This design was run with a modified .lib file in place of the original IHP SG13G2 PDK's. Gate delays, capacitances and power were changed (see the excerpt below), so these are not the results of the original IHP SG13G2. The PDK's .lef, .gds and wire RC files are unchanged.

**config.mk**
```make
export PLATFORM = ihp-sg13g2
export DESIGN_NAME = dif_butterfly_seq_flat
export DESIGN_NICKNAME = d
export VERILOG_FILES = /design/src/rtl/dif_butterfly_seq_if.sv /design/src/rtl/dif_butterfly_seq.sv /design/src/flat_wrapper.sv
export SDC_FILE = /design/constraint.sdc
export NUM_CORES = 1
export LEC_CHECK = 0
export ABC_AREA = 0
export ABC_CLOCK_PERIOD_IN_PS = 8600
export BUFFER_PORTS_ARGS = -buffer_cell sg13g2_buf_2
export CORE_MARGIN = 20
export CORE_UTILIZATION = 50
export CTS_BUF_LIST = sg13g2_buf_16
export DETAILED_ROUTE_END_ITERATION = 12
export LIB_FILES = /design/modified/sg13g2_stdcell_typ_1p20V_25C.lib
export PLACE_DENSITY = 0.68
export SYNTH_ARGS = -nofsm -noshare
export SYNTH_HDL_FRONTEND = slang
export SYNTH_SLANG_ARGS = --single-unit
```
**constraint.sdc**
```tcl
create_clock -name clk -period 8.6 [get_ports clk]
set_clock_uncertainty 0.2 [all_clocks]
set_input_delay 0.43 -clock clk [delete_from_list [all_inputs] [get_ports clk]]
set_output_delay 0.43 -clock clk [all_outputs]
set_load 0.1 [all_outputs]
```
**src/rtl/dif_butterfly_seq_if.sv**
```systemverilog
// Handshake bundle for the sequential DIF butterfly: operand set in
// (A/B/W with valid/ready) and result pair out (X/Y with valid/ready).
interface dif_butterfly_seq_if #(
    parameter int N = 32
);
    logic         in_valid;
    logic         in_ready;
    logic [N-1:0] A;
    logic [N-1:0] B;
    logic [N-1:0] W;
    logic         out_valid;
    logic         out_ready;
    logic [N-1:0] X;
    logic [N-1:0] Y;

    // Producer of operands / consumer of results.
    modport master (
        output in_valid, A, B, W, out_ready,
        input  in_ready, out_valid, X, Y
    );

    // The butterfly itself.
    modport slave (
        input  in_valid, A, B, W, out_ready,
        output in_ready, out_valid, X, Y
    );
endinterface

```
**src/rtl/dif_butterfly_seq.sv**
```systemverilog
// Radix-2 DIF butterfly: X = (A+B)>>>SCALE, Y = ((A-B)*W)>>>SCALE on packed
// complex words {re, im}. One shared H x H signed multiplier is stepped
// through the four real partial products, one per M_* state.
module dif_butterfly_seq #(
    parameter int N     = 32,
    parameter int Q     = 8,
    parameter int SCALE = 0
) (
    input  logic               clk,
    input  logic               reset,
    dif_butterfly_seq_if.slave bus
);
    localparam int H = N / 2;

    typedef enum logic [2:0] {
        IDLE = 3'd0,
        M_RR = 3'd1,
        M_II = 3'd2,
        M_RI = 3'd3,
        M_IR = 3'd4,
        OUT  = 3'd5
    } state_t;

    state_t         state_q, state_d;
    logic [N-1:0]   w_q, w_d;
    logic [N-1:0]   s_q, s_d;
    logic [H-1:0]   dr_q, dr_d;
    logic [H-1:0]   di_q, di_d;
    logic [H-1:0]   acc_r_q, acc_r_d;
    logic [H-1:0]   acc_i_q, acc_i_d;
    logic [N-1:0]   x_q, x_d;
    logic [N-1:0]   y_q, y_d;

    logic [H-1:0]          mul_a, mul_b;
    logic signed [2*H-1:0] prod_full;
    logic [H-1:0]          prod_keep;
    logic [H-1:0]          acc_i_fin;
    logic                  unused_prod;

    logic                  accept;
    logic [N-1:0]          s_new;
    logic [H-1:0]          dr_new, di_new;

    // Per-component arithmetic shift used for the optional IFFT halving.
    function automatic logic [H-1:0] asr(input logic [H-1:0] v);
        return $signed(v) >>> SCALE;
    endfunction

    // Ready only when idle or when the held result is leaving this cycle;
    // forced low during reset so nothing is taken while being cleared.
    assign bus.in_ready  = reset && ((state_q == IDLE) ||
                                     ((state_q == OUT) && bus.out_ready));
    assign accept        = bus.in_ready && bus.in_valid;
    assign bus.out_valid = (state_q == OUT);
    assign bus.X         = x_q;
    assign bus.Y         = y_q;

    // Sum and difference are formed at accept time; only W and these are kept.
    assign s_new  = {bus.A[N-1:H] + bus.B[N-1:H], bus.A[H-1:0] + bus.B[H-1:0]};
    assign dr_new = bus.A[N-1:H] - bus.B[N-1:H];
    assign di_new = bus.A[H-1:0] - bus.B[H-1:0];

    // Multiplier operand select depends on state alone.
    always_comb begin
        mul_a = '0;
        mul_b = '0;
        case (state_q)
            M_RR: begin mul_a = dr_q; mul_b = w_q[N-1:H]; end
            M_II: begin mul_a = di_q; mul_b = w_q[H-1:0]; end
            M_RI: begin mul_a = dr_q; mul_b = w_q[H-1:0]; end
            M_IR: begin mul_a = di_q; mul_b = w_q[N-1:H]; end
            default: ;
        endcase
    end

    // Full signed product; keeping bits [H-1+Q:Q] floors toward -inf.
    assign prod_full   = $signed({{H{mul_a[H-1]}}, mul_a}) *
                         $signed({{H{mul_b[H-1]}}, mul_b});
    assign prod_keep   = prod_full[H-1+Q:Q];
    assign unused_prod = ^prod_full;
    assign acc_i_fin   = acc_i_q + prod_keep;

    // Next-state and datapath updates; defaults hold every register.
    always_comb begin
        state_d = state_q;
        w_d     = w_q;
        s_d     = s_q;
        dr_d    = dr_q;
        di_d    = di_q;
        acc_r_d = acc_r_q;
        acc_i_d = acc_i_q;
        x_d     = x_q;
        y_d     = y_q;

        if (accept) begin
            w_d  = bus.W;
            s_d  = s_new;
            dr_d = dr_new;
            di_d = di_new;
        end

        case (state_q)
            IDLE: if (accept) state_d = M_RR;
            M_RR: begin
                acc_r_d = prod_keep;
                state_d = M_II;
            end
            M_II: begin
                acc_r_d = acc_r_q - prod_keep;
                state_d = M_RI;
            end
            M_RI: begin
                acc_i_d = prod_keep;
                state_d = M_IR;
            end
            M_IR: begin
                acc_i_d = acc_i_fin;
                x_d     = {asr(s_q[N-1:H]), asr(s_q[H-1:0])};
                y_d     = {asr(acc_r_q), asr(acc_i_fin)};
                state_d = OUT;
            end
            OUT: begin
                if (bus.out_ready) state_d = accept ? M_RR : IDLE;
            end
            default: state_d = IDLE;
        endcase
    end

    // State and datapath registers with synchronous active-low clear.
    always_ff @(posedge clk) begin
        if (!reset) begin
            state_q <= IDLE;
            w_q     <= '0;
            s_q     <= '0;
            dr_q    <= '0;
            di_q    <= '0;
            acc_r_q <= '0;
            acc_i_q <= '0;
            x_q     <= '0;
            y_q     <= '0;
        end else begin
            state_q <= state_d;
            w_q     <= w_d;
            s_q     <= s_d;
            dr_q    <= dr_d;
            di_q    <= di_d;
            acc_r_q <= acc_r_d;
            acc_i_q <= acc_i_d;
            x_q     <= x_d;
            y_q     <= y_d;
        end
    end
endmodule
```
**src/flat_wrapper.sv**
```systemverilog
// flat-port wrapper written by rule: the top's interface ports become plain ports
module dif_butterfly_seq_flat 
#(
    parameter int N     = 32,
    parameter int Q     = 8,
    parameter int SCALE = 0
)
  (clk, reset, bus_in_valid, bus_A, bus_B, bus_W, bus_out_ready, bus_in_ready, bus_out_valid, bus_X, bus_Y);
  dif_butterfly_seq_if #(.N(N)) bus_i ();
  input  logic clk;
  input  logic reset;
  input wire logic [$bits(bus_i.in_valid)-1:0] bus_in_valid;
  input wire logic [$bits(bus_i.A)-1:0] bus_A;
  input wire logic [$bits(bus_i.B)-1:0] bus_B;
  input wire logic [$bits(bus_i.W)-1:0] bus_W;
  input wire logic [$bits(bus_i.out_ready)-1:0] bus_out_ready;
  output wire logic [$bits(bus_i.in_ready)-1:0] bus_in_ready;
  output wire logic [$bits(bus_i.out_valid)-1:0] bus_out_valid;
  output wire logic [$bits(bus_i.X)-1:0] bus_X;
  output wire logic [$bits(bus_i.Y)-1:0] bus_Y;
  assign bus_i.in_valid = bus_in_valid;
  assign bus_i.A = bus_A;
  assign bus_i.B = bus_B;
  assign bus_i.W = bus_W;
  assign bus_i.out_ready = bus_out_ready;
  assign bus_in_ready = bus_i.in_ready;
  assign bus_out_valid = bus_i.out_valid;
  assign bus_X = bus_i.X;
  assign bus_Y = bus_i.Y;
  dif_butterfly_seq #(.N(N), .Q(Q), .SCALE(SCALE)) u_core (.clk(clk), .reset(reset), .bus(bus_i));
endmodule
```
**ihp-sg13g2_excerpts/config.mk**
```make
# From ihp-sg13g2/config.mk (excerpt)
# The design's config.mk overrides what is set with ?=.
export DONT_USE_CELLS += \
sg13g2_lgcp_1 \
sg13g2_sighold \
sg13g2_slgcp_1 \
sg13g2_dfrbp_2
export IO_PLACER_V ?= Metal2
export IO_PLACER_H ?= Metal3
export MIN_ROUTING_LAYER    ?= Metal2
export MAX_ROUTING_LAYER    ?= Metal5
```
**ihp-sg13g2_excerpts/tech.lef**
```lef
# From ihp-sg13g2/lef/sg13g2_tech.lef (excerpt)
LAYER Metal2
  TYPE ROUTING ;
  DIRECTION VERTICAL ;
  PITCH 0.48 ;
  WIDTH 0.20 ;
END Metal2
LAYER Metal3
  TYPE ROUTING ;
  DIRECTION HORIZONTAL ;
  PITCH 0.42 ;
  WIDTH 0.20 ;
END Metal3
LAYER Metal4
  TYPE ROUTING ;
  DIRECTION VERTICAL ;
  PITCH 0.48 ;
  WIDTH 0.20 ;
END Metal4
LAYER Metal5
  TYPE ROUTING ;
  DIRECTION HORIZONTAL ;
  PITCH 0.42 ;
  WIDTH 0.20 ;
END Metal5
# From ihp-sg13g2/lef/sg13g2_stdcell.lef (excerpt)
SITE CoreSite
  CLASS CORE ;
  SIZE 0.48 BY 3.78 ;
END CoreSite
```
**ihp-sg13g2_excerpts/setRC.tcl**
```tcl
# From ihp-sg13g2/setRC.tcl (excerpt)
# Resistance in kohm and capacitance in pF, per um of wire. Final timing uses extracted values instead.
set_layer_rc -layer Metal2 -resistance 2.53519E-03 -capacitance 1.69121E-04
set_layer_rc -layer Metal3 -resistance 1.54329E-03 -capacitance 1.82832E-04
set_layer_rc -layer Metal4 -resistance 6.31424E-04 -capacitance 1.66454E-04
set_layer_rc -layer Metal5 -resistance 6.84051E-04 -capacitance 8.57431E-05
set_wire_rc -signal -resistance 2.07259E-03 -capacitance 1.73072E-04
set_wire_rc -clock -resistance 2.48603E-03 -capacitance 1.44812E-04
```
**ihp-sg13g2_excerpts/modified/cells.lib**
```liberty
/* modified .lib (not the original values) */
/* An excerpt, not the whole library; the values are the modified ones that the flow read. Cells:
   for some kinds of gate, the type with the most instances after synthesis (run 1). Some cells of
   the worst setup path after synthesis (run 1) are included. Delay tables are given for some arcs
   of that path, cut to the rows and columns near its slews and loads. Of an arc's conditions, only
   those that set its delay on the path are kept. The other tables are samples, cut to their first
   index points. Everything else is left out. */
/* /design/modified/sg13g2_stdcell_typ_1p20V_25C.lib (modified) */
library (sg13g2_stdcell_typ_1p20V_25C) {
  delay_model : table_lookup;
  capacitive_load_unit (1,pf);
  leakage_power_unit : "1pW";
  time_unit : "1ns";
  voltage_unit : "1V";
  input_threshold_pct_fall : 50;
  input_threshold_pct_rise : 50;
  nom_voltage : 1.2;
  output_threshold_pct_fall : 50;
  output_threshold_pct_rise : 50;
  slew_lower_threshold_pct_fall : 20;
  slew_lower_threshold_pct_rise : 20;
  slew_upper_threshold_pct_fall : 80;
  slew_upper_threshold_pct_rise : 80;
  power_lut_template (POWER_7x7ds1) {
    variable_1 : input_transition_time;
    variable_2 : total_output_net_capacitance;
  }
  lu_table_template (TIMING_DELAY_7x7ds1) {
    variable_1 : input_net_transition;
    variable_2 : total_output_net_capacitance;
  }
  power_lut_template (passive_POWER_7x1ds1) {
    variable_1 : input_transition_time;
  }
  cell (sg13g2_a21oi_1) {
    area : 9.072;
    cell_leakage_power : 51.5147;
    pin (Y) {
      direction : "output";
      function : "!((A1*A2)+B1)";
    }
    pin (A1) {
      direction : "input";
      capacitance : 0.0029235;
      rise_capacitance : 0.00289634;
      fall_capacitance : 0.00295066;
    }
    pin (A2) {
      direction : "input";
      capacitance : 0.00295801;
      rise_capacitance : 0.00300295;
      fall_capacitance : 0.00291307;
    }
    pin (B1) {
      direction : "input";
      capacitance : 0.00279194;
      rise_capacitance : 0.00286034;
      fall_capacitance : 0.00272356;
    }
  }
  cell (sg13g2_a21oi_2) {
    area : 14.5152;
    pin (Y) {
      direction : "output";
      function : "!((A1*A2)+B1)";
      timing () {
        related_pin : "A2";
        timing_sense : negative_unate;
        timing_type : combinational;
        cell_rise (TIMING_DELAY_7x7ds1) {
          index_1 ("0.0186, 0.0966");
          index_2 ("0.001, 0.0468");
          values ( \
            "0.0464058, 0.169008", \
            "0.0714792, 0.199159" \
          );
        }
      }
    }
    pin (A1) {
      direction : "input";
      capacitance : 0.00563865;
      rise_capacitance : 0.00558537;
      fall_capacitance : 0.00569192;
    }
    pin (A2) {
      direction : "input";
      capacitance : 0.00589787;
      rise_capacitance : 0.00598622;
      fall_capacitance : 0.00580952;
    }
    pin (B1) {
      direction : "input";
      capacitance : 0.00547091;
      rise_capacitance : 0.0056082;
      fall_capacitance : 0.0053336;
    }
  }
  cell (sg13g2_and2_1) {
    area : 9.072;
    cell_leakage_power : 64.6767;
    pin (X) {
      direction : "output";
      function : "(A*B)";
      timing () {
        related_pin : "B";
        timing_sense : positive_unate;
        timing_type : combinational;
        cell_rise (TIMING_DELAY_7x7ds1) {
          index_1 ("0.0186, 0.0966");
          index_2 ("0.001, 0.0234");
          values ( \
            "0.0680298, 0.134119", \
            "0.0977107, 0.164557" \
          );
        }
      }
    }
    pin (A) {
      direction : "input";
      capacitance : 0.00266969;
      rise_capacitance : 0.00267159;
      fall_capacitance : 0.00266778;
    }
    pin (B) {
      direction : "input";
      capacitance : 0.00266293;
      rise_capacitance : 0.00271897;
      fall_capacitance : 0.00260688;
    }
  }
  cell (sg13g2_buf_1) {
    area : 7.2576;
    cell_leakage_power : 55.1585;
    pin (X) {
      direction : "output";
      function : "A";
    }
    pin (A) {
      direction : "input";
      capacitance : 0.00172018;
      rise_capacitance : 0.00174247;
      fall_capacitance : 0.00169788;
    }
  }
  cell (sg13g2_buf_4) {
    area : 14.5152;
    pin (X) {
      direction : "output";
      function : "A";
      timing () {
        related_pin : "A";
        timing_sense : positive_unate;
        timing_type : combinational;
        cell_fall (TIMING_DELAY_7x7ds1) {
          index_1 ("0.0186, 0.0966");
          index_2 ("0.001, 0.0936");
          values ( \
            "0.0530779, 0.107649", \
            "0.0848683, 0.140297" \
          );
        }
      }
    }
    pin (A) {
      direction : "input";
      capacitance : 0.00281363;
      rise_capacitance : 0.00293299;
      fall_capacitance : 0.00269428;
    }
  }
  cell (sg13g2_dfrbpq_1) {
    area : 48.9888;
    cell_leakage_power : 367.572;
    pin (Q) {
      direction : "output";
      function : "IQ";
      timing () {
        related_pin : "CLK";
        timing_sense : non_unate;
        timing_type : rising_edge;
        cell_rise (TIMING_DELAY_7x7ds1) {
          index_1 ("0.0186, 0.0966");
          index_2 ("0.001, 0.0234");
          values ( \
            "0.12505, 0.177245", \
            "0.155106, 0.207762" \
          );
        }
      }
    }
    pin (CLK) {
      direction : "input";
      capacitance : 0.00307434;
      rise_capacitance : 0.00329598;
      fall_capacitance : 0.00281577;
      internal_power () {
        rise_power (passive_POWER_7x1ds1) {
          index_1 ("0.0186, 0.0966, 0.174");
          values ( \
            "0.0135876, 0.0131124, 0.0131449" \
          );
        }
      }
    }
    pin (D) {
      direction : "input";
      capacitance : 0.00157578;
      rise_capacitance : 0.00156458;
      fall_capacitance : 0.00158699;
    }
    pin (RESET_B) {
      direction : "input";
      capacitance : 0.00564619;
      rise_capacitance : 0.00565721;
      fall_capacitance : 0.005637;
    }
    ff (IQ,IQN) {
      clear : "RESET_B'";
      clocked_on : "CLK";
      next_state : "D";
    }
  }
  cell (sg13g2_inv_1) {
    area : 5.4432;
    cell_leakage_power : 27.7214;
    pin (Y) {
      direction : "output";
      function : "!(A)";
      timing () {
        related_pin : "A";
        timing_sense : negative_unate;
        timing_type : combinational;
        cell_rise (TIMING_DELAY_7x7ds1) {
          index_1 ("0.0186, 0.0966, 0.174");
          index_2 ("0.001, 0.0234, 0.039");
          values ( \
            "0.0154235, 0.0636727, 0.0961028", \
            "0.0298751, 0.0955342, 0.129256", \
            "0.0370945, 0.120773, 0.158428" \
          );
        }
      }
    }
    pin (A) {
      direction : "input";
      capacitance : 0.00255203;
      rise_capacitance : 0.00259809;
      fall_capacitance : 0.00250598;
    }
  }
  cell (sg13g2_mux2_1) {
    area : 18.144;
    cell_leakage_power : 98.5356;
    pin (X) {
      direction : "output";
      function : "(!S*A0)+(S*A1)";
      timing () {
        related_pin : "S";
        timing_sense : negative_unate;
        timing_type : combinational;
        when : "(A0 * !A1)";
        cell_fall (TIMING_DELAY_7x7ds1) {
          index_1 ("0.0186, 0.0966, 0.174");
          index_2 ("0.001, 0.0234");
          values ( \
            "0.124746, 0.184216", \
            "0.154793, 0.214197", \
            "0.173939, 0.233238" \
          );
        }
      }
    }
    pin (A0) {
      direction : "input";
      capacitance : 0.00286397;
      rise_capacitance : 0.0029077;
      fall_capacitance : 0.00282022;
    }
    pin (A1) {
      direction : "input";
      capacitance : 0.00297115;
      rise_capacitance : 0.00301471;
      fall_capacitance : 0.00292759;
    }
    pin (S) {
      direction : "input";
      capacitance : 0.00520182;
      rise_capacitance : 0.00524949;
      fall_capacitance : 0.00515415;
    }
  }
  cell (sg13g2_nand2_1) {
    area : 7.2576;
    cell_leakage_power : 57.6844;
    pin (Y) {
      direction : "output";
      function : "!(A*B)";
      internal_power () {
        related_pin : "B";
        rise_power (POWER_7x7ds1) {
          index_1 ("0.0186, 0.0966");
          index_2 ("0.001, 0.0234, 0.039");
          values ( \
            "0.00278132, 0.00299168, 0.00295649", \
            "0.0025638, 0.00279759, 0.002805" \
          );
        }
      }
    }
    pin (A) {
      direction : "input";
      capacitance : 0.00320338;
      rise_capacitance : 0.00324968;
      fall_capacitance : 0.00315708;
    }
    pin (B) {
      direction : "input";
      capacitance : 0.00330571;
      rise_capacitance : 0.00343659;
      fall_capacitance : 0.00317482;
    }
  }
  cell (sg13g2_nand3_1) {
    area : 9.072;
    pin (Y) {
      direction : "output";
      function : "!(A*B*C)";
      timing () {
        related_pin : "B";
        timing_sense : negative_unate;
        timing_type : combinational;
        cell_fall (TIMING_DELAY_7x7ds1) {
          index_1 ("0.0966, 0.174");
          index_2 ("0.001, 0.0234");
          values ( \
            "0.0832659, 0.234218", \
            "0.101259, 0.267342" \
          );
        }
      }
    }
    pin (A) {
      direction : "input";
      capacitance : 0.00319654;
      rise_capacitance : 0.00323647;
      fall_capacitance : 0.00315662;
    }
    pin (B) {
      direction : "input";
      capacitance : 0.00334053;
      rise_capacitance : 0.00345755;
      fall_capacitance : 0.00322352;
    }
    pin (C) {
      direction : "input";
      capacitance : 0.00330688;
      rise_capacitance : 0.00344128;
      fall_capacitance : 0.00317248;
    }
  }
  cell (sg13g2_nor2_1) {
    area : 7.2576;
    cell_leakage_power : 57.2172;
    pin (Y) {
      direction : "output";
      function : "!(A+B)";
    }
    pin (A) {
      direction : "input";
      capacitance : 0.0022197;
      rise_capacitance : 0.00219889;
      fall_capacitance : 0.0022405;
    }
    pin (B) {
      direction : "input";
      capacitance : 0.00213091;
      rise_capacitance : 0.00218472;
      fall_capacitance : 0.0020771;
    }
  }
  cell (sg13g2_nor2b_1) {
    area : 9.072;
    pin (Y) {
      direction : "output";
      function : "!(A+!B_N)";
      timing () {
        related_pin : "B_N";
        timing_sense : positive_unate;
        timing_type : combinational;
        cell_rise (TIMING_DELAY_7x7ds1) {
          index_1 ("0.0186, 0.0966, 0.174");
          index_2 ("0.001, 0.0234");
          values ( \
            "0.069015, 0.195071", \
            "0.101212, 0.227506", \
            "0.121909, 0.248377" \
          );
        }
      }
    }
    pin (A) {
      direction : "input";
      capacitance : 0.00213414;
      rise_capacitance : 0.00218809;
      fall_capacitance : 0.00208019;
    }
    pin (B_N) {
      direction : "input";
      capacitance : 0.00165413;
      rise_capacitance : 0.00167617;
      fall_capacitance : 0.00163209;
    }
  }
  cell (sg13g2_o21ai_1) {
    area : 9.072;
    cell_leakage_power : 81.0496;
    pin (Y) {
      direction : "output";
      function : "!((A1+A2)*B1)";
      timing () {
        related_pin : "A1";
        timing_sense : negative_unate;
        timing_type : combinational;
        cell_fall (TIMING_DELAY_7x7ds1) {
          index_1 ("0.0186, 0.0966, 0.174");
          index_2 ("0.001, 0.0234");
          values ( \
            "0.0593187, 0.180972", \
            "0.0937116, 0.22599", \
            "0.115054, 0.264061" \
          );
        }
      }
    }
    pin (A1) {
      direction : "input";
      capacitance : 0.00266352;
      rise_capacitance : 0.0027367;
      fall_capacitance : 0.00259035;
    }
    pin (A2) {
      direction : "input";
      capacitance : 0.00263907;
      rise_capacitance : 0.00278676;
      fall_capacitance : 0.00249139;
    }
    pin (B1) {
      direction : "input";
      capacitance : 0.00253561;
      rise_capacitance : 0.0026067;
      fall_capacitance : 0.00246452;
    }
  }
  cell (sg13g2_or2_1) {
    area : 9.072;
    cell_leakage_power : 42.5112;
    pin (X) {
      direction : "output";
      function : "(A+B)";
      timing () {
        related_pin : "A";
        timing_sense : positive_unate;
        timing_type : combinational;
        cell_rise (TIMING_DELAY_7x7ds1) {
          index_1 ("0.0186, 0.0966, 0.174");
          index_2 ("0.001, 0.0234, 0.039");
          values ( \
            "0.0501664, 0.108883, 0.147539", \
            "0.0832421, 0.142425, 0.181127", \
            "0.104572, 0.164529, 0.203195" \
          );
        }
      }
    }
    pin (A) {
      direction : "input";
      capacitance : 0.00271563;
      rise_capacitance : 0.00270523;
      fall_capacitance : 0.00272601;
    }
    pin (B) {
      direction : "input";
      capacitance : 0.00252683;
      rise_capacitance : 0.00258386;
      fall_capacitance : 0.0024698;
    }
  }
  cell (sg13g2_tiehi) {
    area : 7.2576;
    cell_leakage_power : 21.4845;
    pin (L_HI) {
      direction : "output";
      function : "1";
    }
  }
  cell (sg13g2_xnor2_1) {
    area : 14.5152;
    cell_leakage_power : 105.174;
    pin (Y) {
      direction : "output";
      function : "!(A^B)";
      timing () {
        related_pin : "B";
        timing_sense : non_unate;
        timing_type : combinational;
        cell_rise (TIMING_DELAY_7x7ds1) {
          index_1 ("0.0966, 0.174");
          index_2 ("0.001, 0.0234, 0.039");
          values ( \
            "0.0852462, 0.244332, 0.346386", \
            "0.105301, 0.283062, 0.38621" \
          );
        }
      }
      internal_power () {
        related_pin : "B";
        rise_power (POWER_7x7ds1) {
          index_1 ("0.0186, 0.0966, 0.174");
          index_2 ("0.001, 0.0234");
          values ( \
            "0.00763647, 0.00760474", \
            "0.00731277, 0.00746412", \
            "0.00731813, 0.0074775" \
          );
        }
      }
    }
    pin (A) {
      direction : "input";
      capacitance : 0.00444121;
      rise_capacitance : 0.00446743;
      fall_capacitance : 0.00441499;
    }
    pin (B) {
      direction : "input";
      capacitance : 0.00401976;
      rise_capacitance : 0.00403659;
      fall_capacitance : 0.00400294;
    }
  }
}
```
The following results are with the modified .lib, not the original.
==> Yosys cells after proc, flatten, opt, wreduce, memory -nomap -nowiden <==
Index checks and enable logic that the tools add are counted.
Widths: inputs -> output; s select.
{ "word_totals": {"register_bits": 195, "output_inout_bits": 66, "word_cells": 43} }
{ "classes": {"add_sub_neg": 6, "multipliers": 1, "n_eq_ne": 7, "muxes": 8, "reduce_logical": 12} }
{ "ops": {"columns": ["op", "count"], "rows": [
  ["$pmux 16 s2", 4],
  ["$add 16x16->16", 3],
  ["$sub 16x16->16", 3],
  ["$mul 16x16->24", 1],
  ["$pmux 3 s6", 1],
  ["$reduce_or 2->1", 4],
  ["$eq 3x2->1 const B", 2],
  ["$eq 3x3->1 const B", 2],
  ["$mux 3", 2],
  ["$reduce_bool 2->1", 2],
  ["$eq 3x1->1 const B", 1],
  ["$logic_and 1x1->1", 3],
  ["$logic_not 3->1", 1],
  ["$ne 2x1->1 const B", 1],
  ["$ne 2x2->1 const B", 1],
  ["$reduce_and 2->1", 1],
  ["$logic_or 1x1->1", 1],
  ["$mux 1", 1]
]} }

==> Logic depth before layout (Yosys ltp) <==
Gate-level depths: netlist (run 1).
{ "depth": {"ltp_word": 8, "mapped_depth": 46, "mapped_depth_nobuf": 32} }

==> Worst setup path after synthesis (run 1) <==
OpenSTA, ideal clock, no wires.
{ "synth_path": {"path_kind": "reg2reg", "from": "register u_core.state_q[0]", "to": "register u_core.acc_r_q[15]", "setup_ps": 109, "arrival_time_ps": 4672, "required_ps": 8291, "slack_ps": 3619, "stages_incl_launch_ff": 44, "path_buffers": 11, "period_less_slack_ps": 4981, "cell_sequence": "dfrbpq_1 buf_8 nor2b_1 buf_8 a22oi_1 buf_4 a22oi_1 xor2_1 xnor2_1 xnor2_1 buf_4 mux2_1 o21ai_1 buf_1 nand2_1 a221oi_1 buf_2 xnor2_1 [... 8 more ...] o21ai_1 buf_4 a21o_2 a21oi_2 o21ai_1 a21o_1 a22oi_1 o21ai_1 buf_4 a221oi_1 nand3_1 a21oi_2 and2_1 buf_8 a21oi_1 o21ai_1 mux2_1 a221oi_1"} }
{ "synth_via": {"elab_chain_cells": 6} }
{ "synth_lines": {"columns": ["element", "line_no", "text"], "rows": [
  ["start: declaration", "dif_butterfly_seq.sv:24", "state_t state_q, state_d;"],
  ["start signal: assignment", "dif_butterfly_seq.sv:142", "state_q <= state_d;"],
  ["$eq 3x1->1 (tied with other cells)", "dif_butterfly_seq.sv:67, dif_butterfly_seq.sv:102", null],
  ["$reduce_or 2->1 (no source line)", null, null],
  ["$pmux 16 s2", "dif_butterfly_seq.sv:67", "case (state_q)"],
  ["$mul 16x16->24", "dif_butterfly_seq.sv:77", "assign prod_full = $signed({{H{mul_a[H-1]}}, mul_a}) *"],
  ["$sub 16x16->16", "dif_butterfly_seq.sv:109", "acc_r_d = acc_r_q - prod_keep;"],
  ["$pmux 16 s2", "dif_butterfly_seq.sv:102", "case (state_q)"],
  ["end signal: assignment", "dif_butterfly_seq.sv:147", "acc_r_q <= acc_r_d;"],
  ["end: declaration", "dif_butterfly_seq.sv:29", "logic [H-1:0] acc_r_q, acc_r_d;"]
]} }
Parallel ways exist; a longest one is shown, timed or not.
A chain may end at the register's enable or synchronous reset.

==> Worst setup path in the final report (run 1) <==
{ "layout_path": {"from": "register u_core.state_q[2]", "to": "register u_core.acc_r_q[15]"} }
The elaborated chain is that of the path after synthesis.

==> Use of the excerpt's cells after synthesis (run 1) <==
{ "synth_cell_usage": {"columns": ["cell", "count", "total_area_um2"], "rows": [
  ["nand2_1", 487, 3534.5],
  ["xnor2_1", 384, 5573.8],
  ["o21ai_1", 373, 3383.9],
  ["nor2_1", 306, 2220.8],
  ["buf_1", 300, 2177.3],
  ["a21oi_1", 276, 2503.9],
  ["dfrbpq_1", 193, 9454.8],
  ["nand3_1", 142, 1288.2],
  ["inv_1", 131, 713.1],
  ["and2_1", 64, 580.6],
  ["nor2b_1", 45, 408.2],
  ["or2_1", 36, 326.6],
  ["buf_4", 30, 435.5],
  ["mux2_1", 25, 453.6],
  ["a21oi_2", 10, 145.2],
  ["tiehi", 1, 7.3],
  ["types not in the excerpt (20)", 627, 7773.6],
  ["all cells", 3430, 40980.8]
]} }

==> Cell delays on the worst setup path before layout (run 1) <==
OpenSTA, ideal clock, no wires.
{ "synth_launch": {"path_kind": "reg2reg", "launch_clock_arrival_ns": 0.0000} }
{ "synth_arcs": {"columns": ["cell", "arc", "edges", "in_slew_ns", "fanout", "output_load_pF", "cell_delay_ns", "out_arrival_ns"], "rows": [
  ["dfrbpq_1", "CLK to Q", "rise to rise", 0.0000, 1, 0.0066, 0.1310, 0.1310],
  ["buf_8", "A to X", "rise to rise", 0.0310, 5, 0.0179, 0.0582, 0.1892],
  ["nor2b_1", "B_N to Y", "rise to rise", 0.0196, 1, 0.0066, 0.1011, 0.2902],
  ["buf_8", "A to X", "rise to rise", 0.0700, 10, 0.0289, 0.0781, 0.3683],
  ["a22oi_1", "A2 to Y", "rise to fall", 0.0256, 1, 0.0027, 0.0531, 0.4214],
  ["buf_4", "A to X", "fall to fall", 0.0441, 7, 0.0202, 0.0748, 0.4962],
  ["a22oi_1", "B2 to Y", "fall to rise", 0.0265, 3, 0.0099, 0.0950, 0.5912],
  ["xor2_1", "A to X", "rise to rise", 0.1155, 2, 0.0082, 0.1777, 0.7690],
  ["xnor2_1", "B to Y", "rise to rise", 0.1140, 3, 0.0109, 0.1620, 0.9310],
  ["xnor2_1", "A to Y", "rise to rise", 0.1469, 1, 0.0029, 0.1398, 1.0708],
  ["buf_4", "A to X", "rise to rise", 0.0760, 5, 0.0250, 0.1032, 1.1740],
  ["mux2_1", "S to X", "rise to fall", 0.0374, 2, 0.0048, 0.1421, 1.3160],
  ["[... 20 more ...]", null, null, null, null, null, null, null],
  ["a22oi_1", "B1 to Y", "fall to rise", 0.0321, 3, 0.0091, 0.1006, 3.4976],
  ["o21ai_1", "A1 to Y", "rise to fall", 0.1061, 1, 0.0027, 0.1065, 3.6041],
  ["buf_4", "A to X", "fall to fall", 0.0581, 4, 0.0110, 0.0751, 3.6792],
  ["a221oi_1", "A1 to Y", "fall to rise", 0.0213, 2, 0.0090, 0.1636, 3.8428],
  ["nand3_1", "B to Y", "rise to fall", 0.1652, 1, 0.0058, 0.1345, 3.9774],
  ["a21oi_2", "A2 to Y", "fall to rise", 0.0931, 4, 0.0122, 0.1015, 4.0789],
  ["and2_1", "B to X", "rise to rise", 0.0752, 1, 0.0066, 0.1063, 4.1852],
  ["buf_8", "A to X", "rise to rise", 0.0406, 4, 0.0110, 0.0599, 4.2450],
  ["a21oi_1", "B1 to Y", "rise to fall", 0.0172, 1, 0.0025, 0.0230, 4.2681],
  ["o21ai_1", "A2 to Y", "fall to rise", 0.0371, 1, 0.0052, 0.1225, 4.3906],
  ["mux2_1", "S to X", "rise to fall", 0.1156, 1, 0.0029, 0.1644, 4.5550],
  ["a221oi_1", "A2 to Y", "fall to rise", 0.0325, 1, 0.0016, 0.1174, 4.6724]
]} }
{ "synth_path_end": {"arrival_time_ns": 4.6724, "required_ns": 8.2910, "slack_ns": 3.6186} }

The following results are with the modified .lib, not the original.
==> metrics.csv, run 1 <==
stage;metric;value;unit
timing;slew-limit-headroom;59.1;%
clock_tree;cts_made_buffers;49;
critical_path;cp-start-kind;register;
worst_hold_path;hold_path_depth;2;
global_route;grt_max_degree;17;
detailed_routing;wl;92.9;mm
detailed_routing;vias;22551;
clock_tree;cts_tree;done;
global_route;grt_pass1_wl;143;mm
finish;syn_to_final_growth;7.04;%
floorplan;die-area;106000;sq um
finish;drive_gt1_share;6.55;%
clock_tree;cts_num_sinks;193;
floorplan;rows;75;
floorplan;taps;0;
timing;tightest_slew;1030;ps
timing;drv_fanout;1;
critical_path;reg2reg_to;u_core.acc_r_q[15]$_SDFFE_PN0P_;
clock_tree;clock_latency;240;ps
floorplan;start_util;50.5;%
finish;antenna_cells;0;
run_status;violations;fanout limit;
critical_path;cp_slowest_cell;xnor2_1;
power;powerDensity;84.0;nW/um^2
detailed_routing;first_pass_iters;6;
placement;routabilityCongestion;0.576;
timing;rsz0062_at_grt;no;
timing;fin_setup_tns;0;ps
worst_hold_path;worst_hold_path_type;register to register;
synth;synth-warning-count;1;
power;ir_drop;2.11;mV
clock_tree;postCtsSetupRepairBufs;0;
clock_tree;clk_pin_slew;20;ps
floorplan;die_h;326;um
floorplan;chipWidth;326;um
detailed_routing;routed_via_density;6.23;
run_status;status;finished with violations;
finish;fillCellCount;4780;
clock_tree;cts_hold_buffers;0;
critical_path;crit_path_max_incr_delay;350;ps
critical_path;reg2reg_slack;1710;ps
placement;dp_hpwl;78.6;mm
detailed_routing;ant_nets;0;
critical_path;critPathMaxFanout;8;
timing;whs;42.9;ps
floorplan;core_area;81100;sq um
global_route;grt_pass1_vias;21665;
detailed_routing;wire_per_inst;25.7;um
finish;seqCellArea;9450;sq um
timing;setup_ws;1710;ps
worst_hold_path;holdPathEnd;u_core.bus.Y[10]$_SDFFE_PN0P_;
finish;final_nets;3719;
power;leakagePower;1050;nW
critical_path;critPathCaptureType;register;
placement;dpl_worst_slack;1880;ps
timing;setup-violations-final;0;
global_route;grt_usage;11.2;%
clock_tree;cts_max_level;5;
synth;synthCells;3430;
detailed_routing;post-route-drc-count;0;
finish;multi_input_area;27300;sq um
global_route;overflow;0;
critical_path;worst_r2r_path_depth;36;
synth;ys_ff_latch;193;
worst_hold_path;hold_start;u_core.bus.Y[10]$_SDFFE_PN0P_;
critical_path;timing.rr.start;u_core.state_q[2]$_SDFFE_PN0P_;
critical_path;worstSetupPathType;register to register;
timing;max_freq;145;MHz
synth;syn_area;41000;sq um
clock_tree;ctsRootBufferMaster;buf_16;
timing;min_period_over_period;80.1;%
clock_tree;cts_resized;0;
critical_path;arrival;6810;ps
timing;period_needed;6890;ps
clock_tree;cts_max_path_buffers;3;
synth;synth_flop_cell;dfrbpq_1;
synth;yosysUniqueCellTypes;36;
critical_path;required;8520;ps
timing;hold_viol;0;
detailed_routing;drt_iter0_drc;1298;
global_route;antenna_found_initial;0;
timing;final_max_slew_viol_count;0;
floorplan;pin_count;166;
placement;io_buffers;165;
critical_path;crit_top_cell;o21ai_1;
run;cap_violations;0;
synth;synth_seq_area_share;23.1;%
synth;avgSynthCellArea;11.9;sq um
power;finalPower;3.68;mW
-- area by class of cell --
| cell class | count | share of cell area, % |
|---|---|---|
| Inverter | 131 | 1.63 |
| Tie cell | 193 | 3.19 |
| Multi-Input combinational cell | 2704 | 62.1 |
| Sequential cell | 193 | 21.6 |
| Clock buffer | 49 | 5.07 |
| Clock inverter | 1 | 0.0124 |
| Timing Repair Buffer | 347 | 6.42 |
-- where the power goes --
group          total (mW)  internal (mW)  switching, mW
clock network        1.45           1.16          0.296
logic               0.585          0.245          0.340
registers            1.65           1.61         0.0396
-- critical path: cells and delay by family, from the launching register on --
kind	cells	cell delay [ps]
AO/OA/AOI/OAI	20	3710
flip-flops	1	170
XOR/XNOR	5	1160
AND/OR/NAND/NOR	5	620
multiplexers	2	390
buffers and inverters	4	540
-- per-stage QoR --
step           instance area [sq um]  utilization, %  instances
5_1_grt                        43900            54.1       3618
3_3_place_gp                   41600            51.3       3568
2_1_floorplan                  42400               -       3622
6_report                       43900            54.1       3618
4_1_cts                        43900            54.1       3618
3_5_place_dp                   41600            51.3       3568
-- worst max-delay path by stage --
stage                                         from                               to  cells after the start
global route        u_core.state_q[1]$_SDFFE_PN0P_    u_core.bus.Y[14]$_SDFFE_PN0P_                     32
CTS                 u_core.state_q[1]$_SDFFE_PN0P_  u_core.acc_r_q[15]$_SDFFE_PN0P_                     32
floorplan           u_core.state_q[0]$_SDFFE_PN0P_  u_core.acc_r_q[15]$_SDFFE_PN0P_                     43
detailed placement  u_core.state_q[2]$_SDFFE_PN0P_  u_core.acc_r_q[15]$_SDFFE_PN0P_                     36
finish              u_core.state_q[2]$_SDFFE_PN0P_  u_core.acc_r_q[15]$_SDFFE_PN0P_                     36
global placement    u_core.state_q[1]$_SDFFE_PN0P_  u_core.acc_r_q[15]$_SDFFE_PN0P_                     32
-- layer usage --
layer | routed length, um | track usage, % | vias to the layer above
Metal5 | 95 | 0 | -
Metal4 | 5240 | 0.462 | 20
Metal3 | 40400 | 17.6 | 804
Metal2 | 47200 | 27.7 | 10166
Metal1 | - | - | 11561
-- cells in the final DEF (no fill, tap or decap), drive strengths merged, types with 49 or more instances in the layout --
| cell | Yosys | final |
|---|---|---|
| and2 | 64 | 64 |
| tiehi | 1 | 193 |
| buf | 401 | 396 |
| nand2b | 69 | 69 |
| nand3 | 142 | 142 |
| a21oi | 286 | 286 |
| dfrbpq | 193 | 193 |
| nor2 | 308 | 308 |
| nor2b | 49 | 49 |
| a22oi | 77 | 77 |
| nand2 | 491 | 491 |
| xnor2 | 384 | 384 |
| a21o | 90 | 90 |
| o21ai | 373 | 373 |
| xor2 | 152 | 152 |
| inv | 131 | 132 |
-- cells by family (layout without fill, tap and decap cells) --
group	Yosys count	after routing	share of synthesized area (%)
AOI/OAI and AO/OA	871	871	21.2
xor gates and xnor gates	536	536	19.0
buffers and inverters	532	528	10.4
DFF	193	193	23.1
muxes	25	25	1.11
other	1	193	0.0177
and+or+nand+nor	1272	1272	25.3
-- flip-flops by register name, summed over array words and instances, names as in the netlist --
register / cells
u_core.bus.X: 32
u_core.bus.Y: 32
u_core.w_q: 32
u_core.s_q: 30
u_core.acc_i_q: 16
u_core.acc_r_q: 16
u_core.di_q: 16
u_core.dr_q: 16
u_core.state_q: 3
-- cell usage after synthesis (all sizes together) (69+ instances only) --
library cell  count  area [sq um]
o21ai           373          3380
nand2b           69           626
a22oi            77           835
dfrbpq          193          9450
nor2            308          2240
a21o             90          1150
nand2           491          3580
nand3           142          1290
xor2            152          2210
inv             131           713
a21oi           286          2650
buf             401          3550
xnor2           384          5570
Note: power is estimated with default switching activity, not from simulation.
==> inputs of run 2 (changes only) <==
ABC_CLOCK_PERIOD_IN_PS = 7160   (was 8600)
clock period = 7.16 ns   (was 8.6 ns; I/O delays follow)
The following results are with the modified .lib, not the original.
==> run 2 against run 1 <==
  * Fmax is 3.3% higher
  * The run still ends with fanout limit unresolved
  * Sequential share of layout area is 0.15 points lower
  * Final cell count is 0.80% higher
  * Largest power group unchanged
  * Power is 21% higher
==> metrics.csv, run 2 (synthesized netlist as in run 1, its figures left out) <==
stage;metric;value;unit;change
finish;final_nets;3748;;+0.78%
worst_hold_path;holdPathEnd;u_core.bus.Y[13]$_SDFFE_PN0P_;;
critical_path;reg2reg_slack;490;ps;-1220 ps
power;powerDensity;101;nW/um^2;+20%
critical_path;critPathCaptureType;register;;
floorplan;die_h;326;um;unchanged
run;cap_violations;0;;unchanged
critical_path;timing.rr.start;u_core.state_q[0]$_SDFFE_PN0P_;;
finish;fillCellCount;4826;;+0.96%
timing;tightest_slew;574;ps;-452 ps
placement;dpl_cell_area;41700;sq um;+0.10%
timing;setup-violations-final;0;;unchanged
clock_tree;cts_made_buffers;49;;unchanged
timing;final_max_slew_viol_count;0;;unchanged
detailed_routing;wl_metal2;48.2;mm;+2.1%
clock_tree;cts_num_sinks;193;;unchanged
global_route;overflow;0;;unchanged
finish;antenna_cells;0;;unchanged
worst_hold_path;hold_path_depth;2;;unchanged
placement;io_buffers;165;;unchanged
timing;rsz0062_at_grt;yes;;
detailed_routing;drt_iter0_drc;1402;;+8.0%
floorplan;die-area;106000;sq um;unchanged
floorplan;start_util;50.5;%;unchanged
timing;period_needed;6670;ps;-221 ps
power;ir_drop;2.20;mV;+4.1%
finish;final_common_cell;nand2_1;;
power;finalPower;4.45;mW;+21%
detailed_routing;wl_metal3;41.1;mm;+1.8%
detailed_routing;first_pass_iters;5;;-1
critical_path;cp-start-kind;register;;
critical_path;worstSetupPathType;register to register;;
critical_path;required;7080;ps;-1440 ps
timing;max_freq;150;MHz;+3.3%
floorplan;chipWidth;326;um;unchanged
global_route;antenna_found_initial;0;;unchanged
timing;slew-limit-headroom;77.1;%;+18 points
clock_tree;cts_resized;0;;unchanged
global_route;grt_pass1_vias;21848;;+0.84%
floorplan;taps;0;;unchanged
run_status;status;finished with violations;;
critical_path;cp_num_buf_inv;5;;+1
critical_path;cpLargestDelayFamily;compound AO/OA/AOI/OAI gates;;
floorplan;core_area;81100;sq um;unchanged
timing;drv_fanout;1;;unchanged
floorplan;pin_count;166;;unchanged
clock_tree;clk_pin_slew;20;ps;about the same
global_route;grt_usage;11.3;%;+0.17 points
clock_tree;cts_max_level;5;;unchanged
timing;setup_ws;491;ps;-1220 ps
critical_path;crit_top_cell;o21ai_1;;
clock_tree;clock_latency;240;ps;about the same
detailed_routing;ant_nets;0;;unchanged
detailed_routing;vias;22756;;+0.91%
finish;syn_to_final_growth;7.79;%;
run_status;violations;fanout limit;;
critical_path;critPathMaxFanout;8;;unchanged
floorplan;rows;75;;unchanged
finish;final_util;54.5;%;+0.38 points
global_route;grt_max_degree;17;;unchanged
worst_hold_path;worst_hold_path_type;register to register;;
critical_path;reg2reg_to;u_core.acc_r_q[15]$_SDFFE_PN0P_;;
finish;postLayoutCellArea;44200;sq um;+0.70%
critical_path;crit_path_max_incr_delay;370;ps;+20 ps
finish;drive_gt1_share;6.61;%;+0.058 points
worst_hold_path;hold_start;u_core.bus.Y[13]$_SDFFE_PN0P_;;
placement;dpl_worst_slack;491;ps;-1390 ps
timing;min_period_over_period;93.1;%;+13 points
detailed_routing;routed_via_density;6.24;;+0.11%
timing;hold_viol;0;;unchanged
placement;dp_hpwl;78.8;mm;+0.31%
critical_path;worst_r2r_path_depth;36;;unchanged
finish;final_cell_mix;nand2_1, xnor2_1, o21ai_1, nor2_1, a21oi_1;;
clock_tree;ctsRootBufferMaster;buf_16;;
power;leakagePower;1040;nW;-0.67%
clock_tree;cts_max_path_buffers;3;;unchanged
detailed_routing;wl;94.5;mm;+1.7%
clock_tree;cts_tree;done;;
placement;routabilityCongestion;0.584;;+1.4%
detailed_routing;post-route-drc-count;0;;unchanged
global_route;grt_pass1_wl;145;mm;+1.7%
critical_path;cp_slowest_cell;a22oi_1;;
detailed_routing;metal4_wirelength;5.08;mm;-3.1%
detailed_routing;wire_per_inst;25.9;um;+0.88%
critical_path;arrival;6590;ps;-220 ps
[run 2: cell count changes in the layout (fill, tap and decap cells not counted)]
cell / change
buf_1: +15
buf_2: +4
dlygate4sd3_1: +10
[run 2: layout make-up]
type	instances	area, sq um	share of cell area (%)
multi-input combinational	2704	27300	61.7
inverter	131	713	1.61
tie	193	1400	3.17
clock inverter	1	5.44	0.0123
sequential	193	9450	21.4
clock buffer	49	2220	5.03
timing repair buffer	376	3130	7.08
[run 2: worst max path at each step]
| stage | endpoint | cells after the start | slack [ps] | startpoint |
|---|---|---|---|---|
| 2_1_floorplan | u_core.acc_r_q[15]$_SDFFE_PN0P_ | 43 | 2180 | u_core.state_q[0]$_SDFFE_PN0P_ |
| 3_3_place_gp | u_core.acc_r_q[15]$_SDFFE_PN0P_ | 35 | 810 | u_core.state_q[1]$_SDFFE_PN0P_ |
| 3_5_place_dp | u_core.acc_r_q[15]$_SDFFE_PN0P_ | 35 | 490 | u_core.state_q[1]$_SDFFE_PN0P_ |
| 4_1_cts | u_core.acc_r_q[15]$_SDFFE_PN0P_ | 35 | 460 | u_core.state_q[1]$_SDFFE_PN0P_ |
| 5_1_grt | u_core.acc_i_q[15]$_SDFFE_PN0P_ | 36 | -50 | u_core.state_q[0]$_SDFFE_PN0P_ |
| 6_report | u_core.acc_r_q[15]$_SDFFE_PN0P_ | 36 | 490 | u_core.state_q[0]$_SDFFE_PN0P_ |
[run 2: what timing repair did]
action	4_1_cts	5_1_grt
hold buffers	0	10
hold endpoints to repair	0	10
setup endpoints to repair	0	8
setup buffers	0	13
[run 2: per-stage QoR]
step / hold slack [ps] / cells / TNS, ps
final: 41.0 / 3647 / 0
after global routing: 1.65 / 3647 / -48.5
after CTS: 34.1 / 3624 / 0
after detailed placement: 39.9 / 3574 / 0
after global placement: 37.8 / 3574 / 0
after floorplan: 28.7 / 3622 / 0
[run 2: routing by layer]
metal / track usage [%] / part of all wire (%) / up-vias
Metal3: 17.9 / 43 / 835
Metal4: 0.542 / 5.4 / 10
Metal1: - / - / 11604
Metal2: 28.0 / 51 / 10307
Metal5: 0.0320 / 0.098 / -
[run 2: tightest hold or removal path, cell delays in order (launching register included)]
cell	delay (ps)
dfrbpq_1	140
nand2_1	30
a21oi_1	40
[run 2: where the power goes]
| part | switching [mW] | internal [mW] |
|---|---|---|
| logic | 0.415 | 0.299 |
| registers | 0.0472 | 1.93 |
| clock network | 0.367 | 1.39 |
| total | 0.829 | 3.62 |
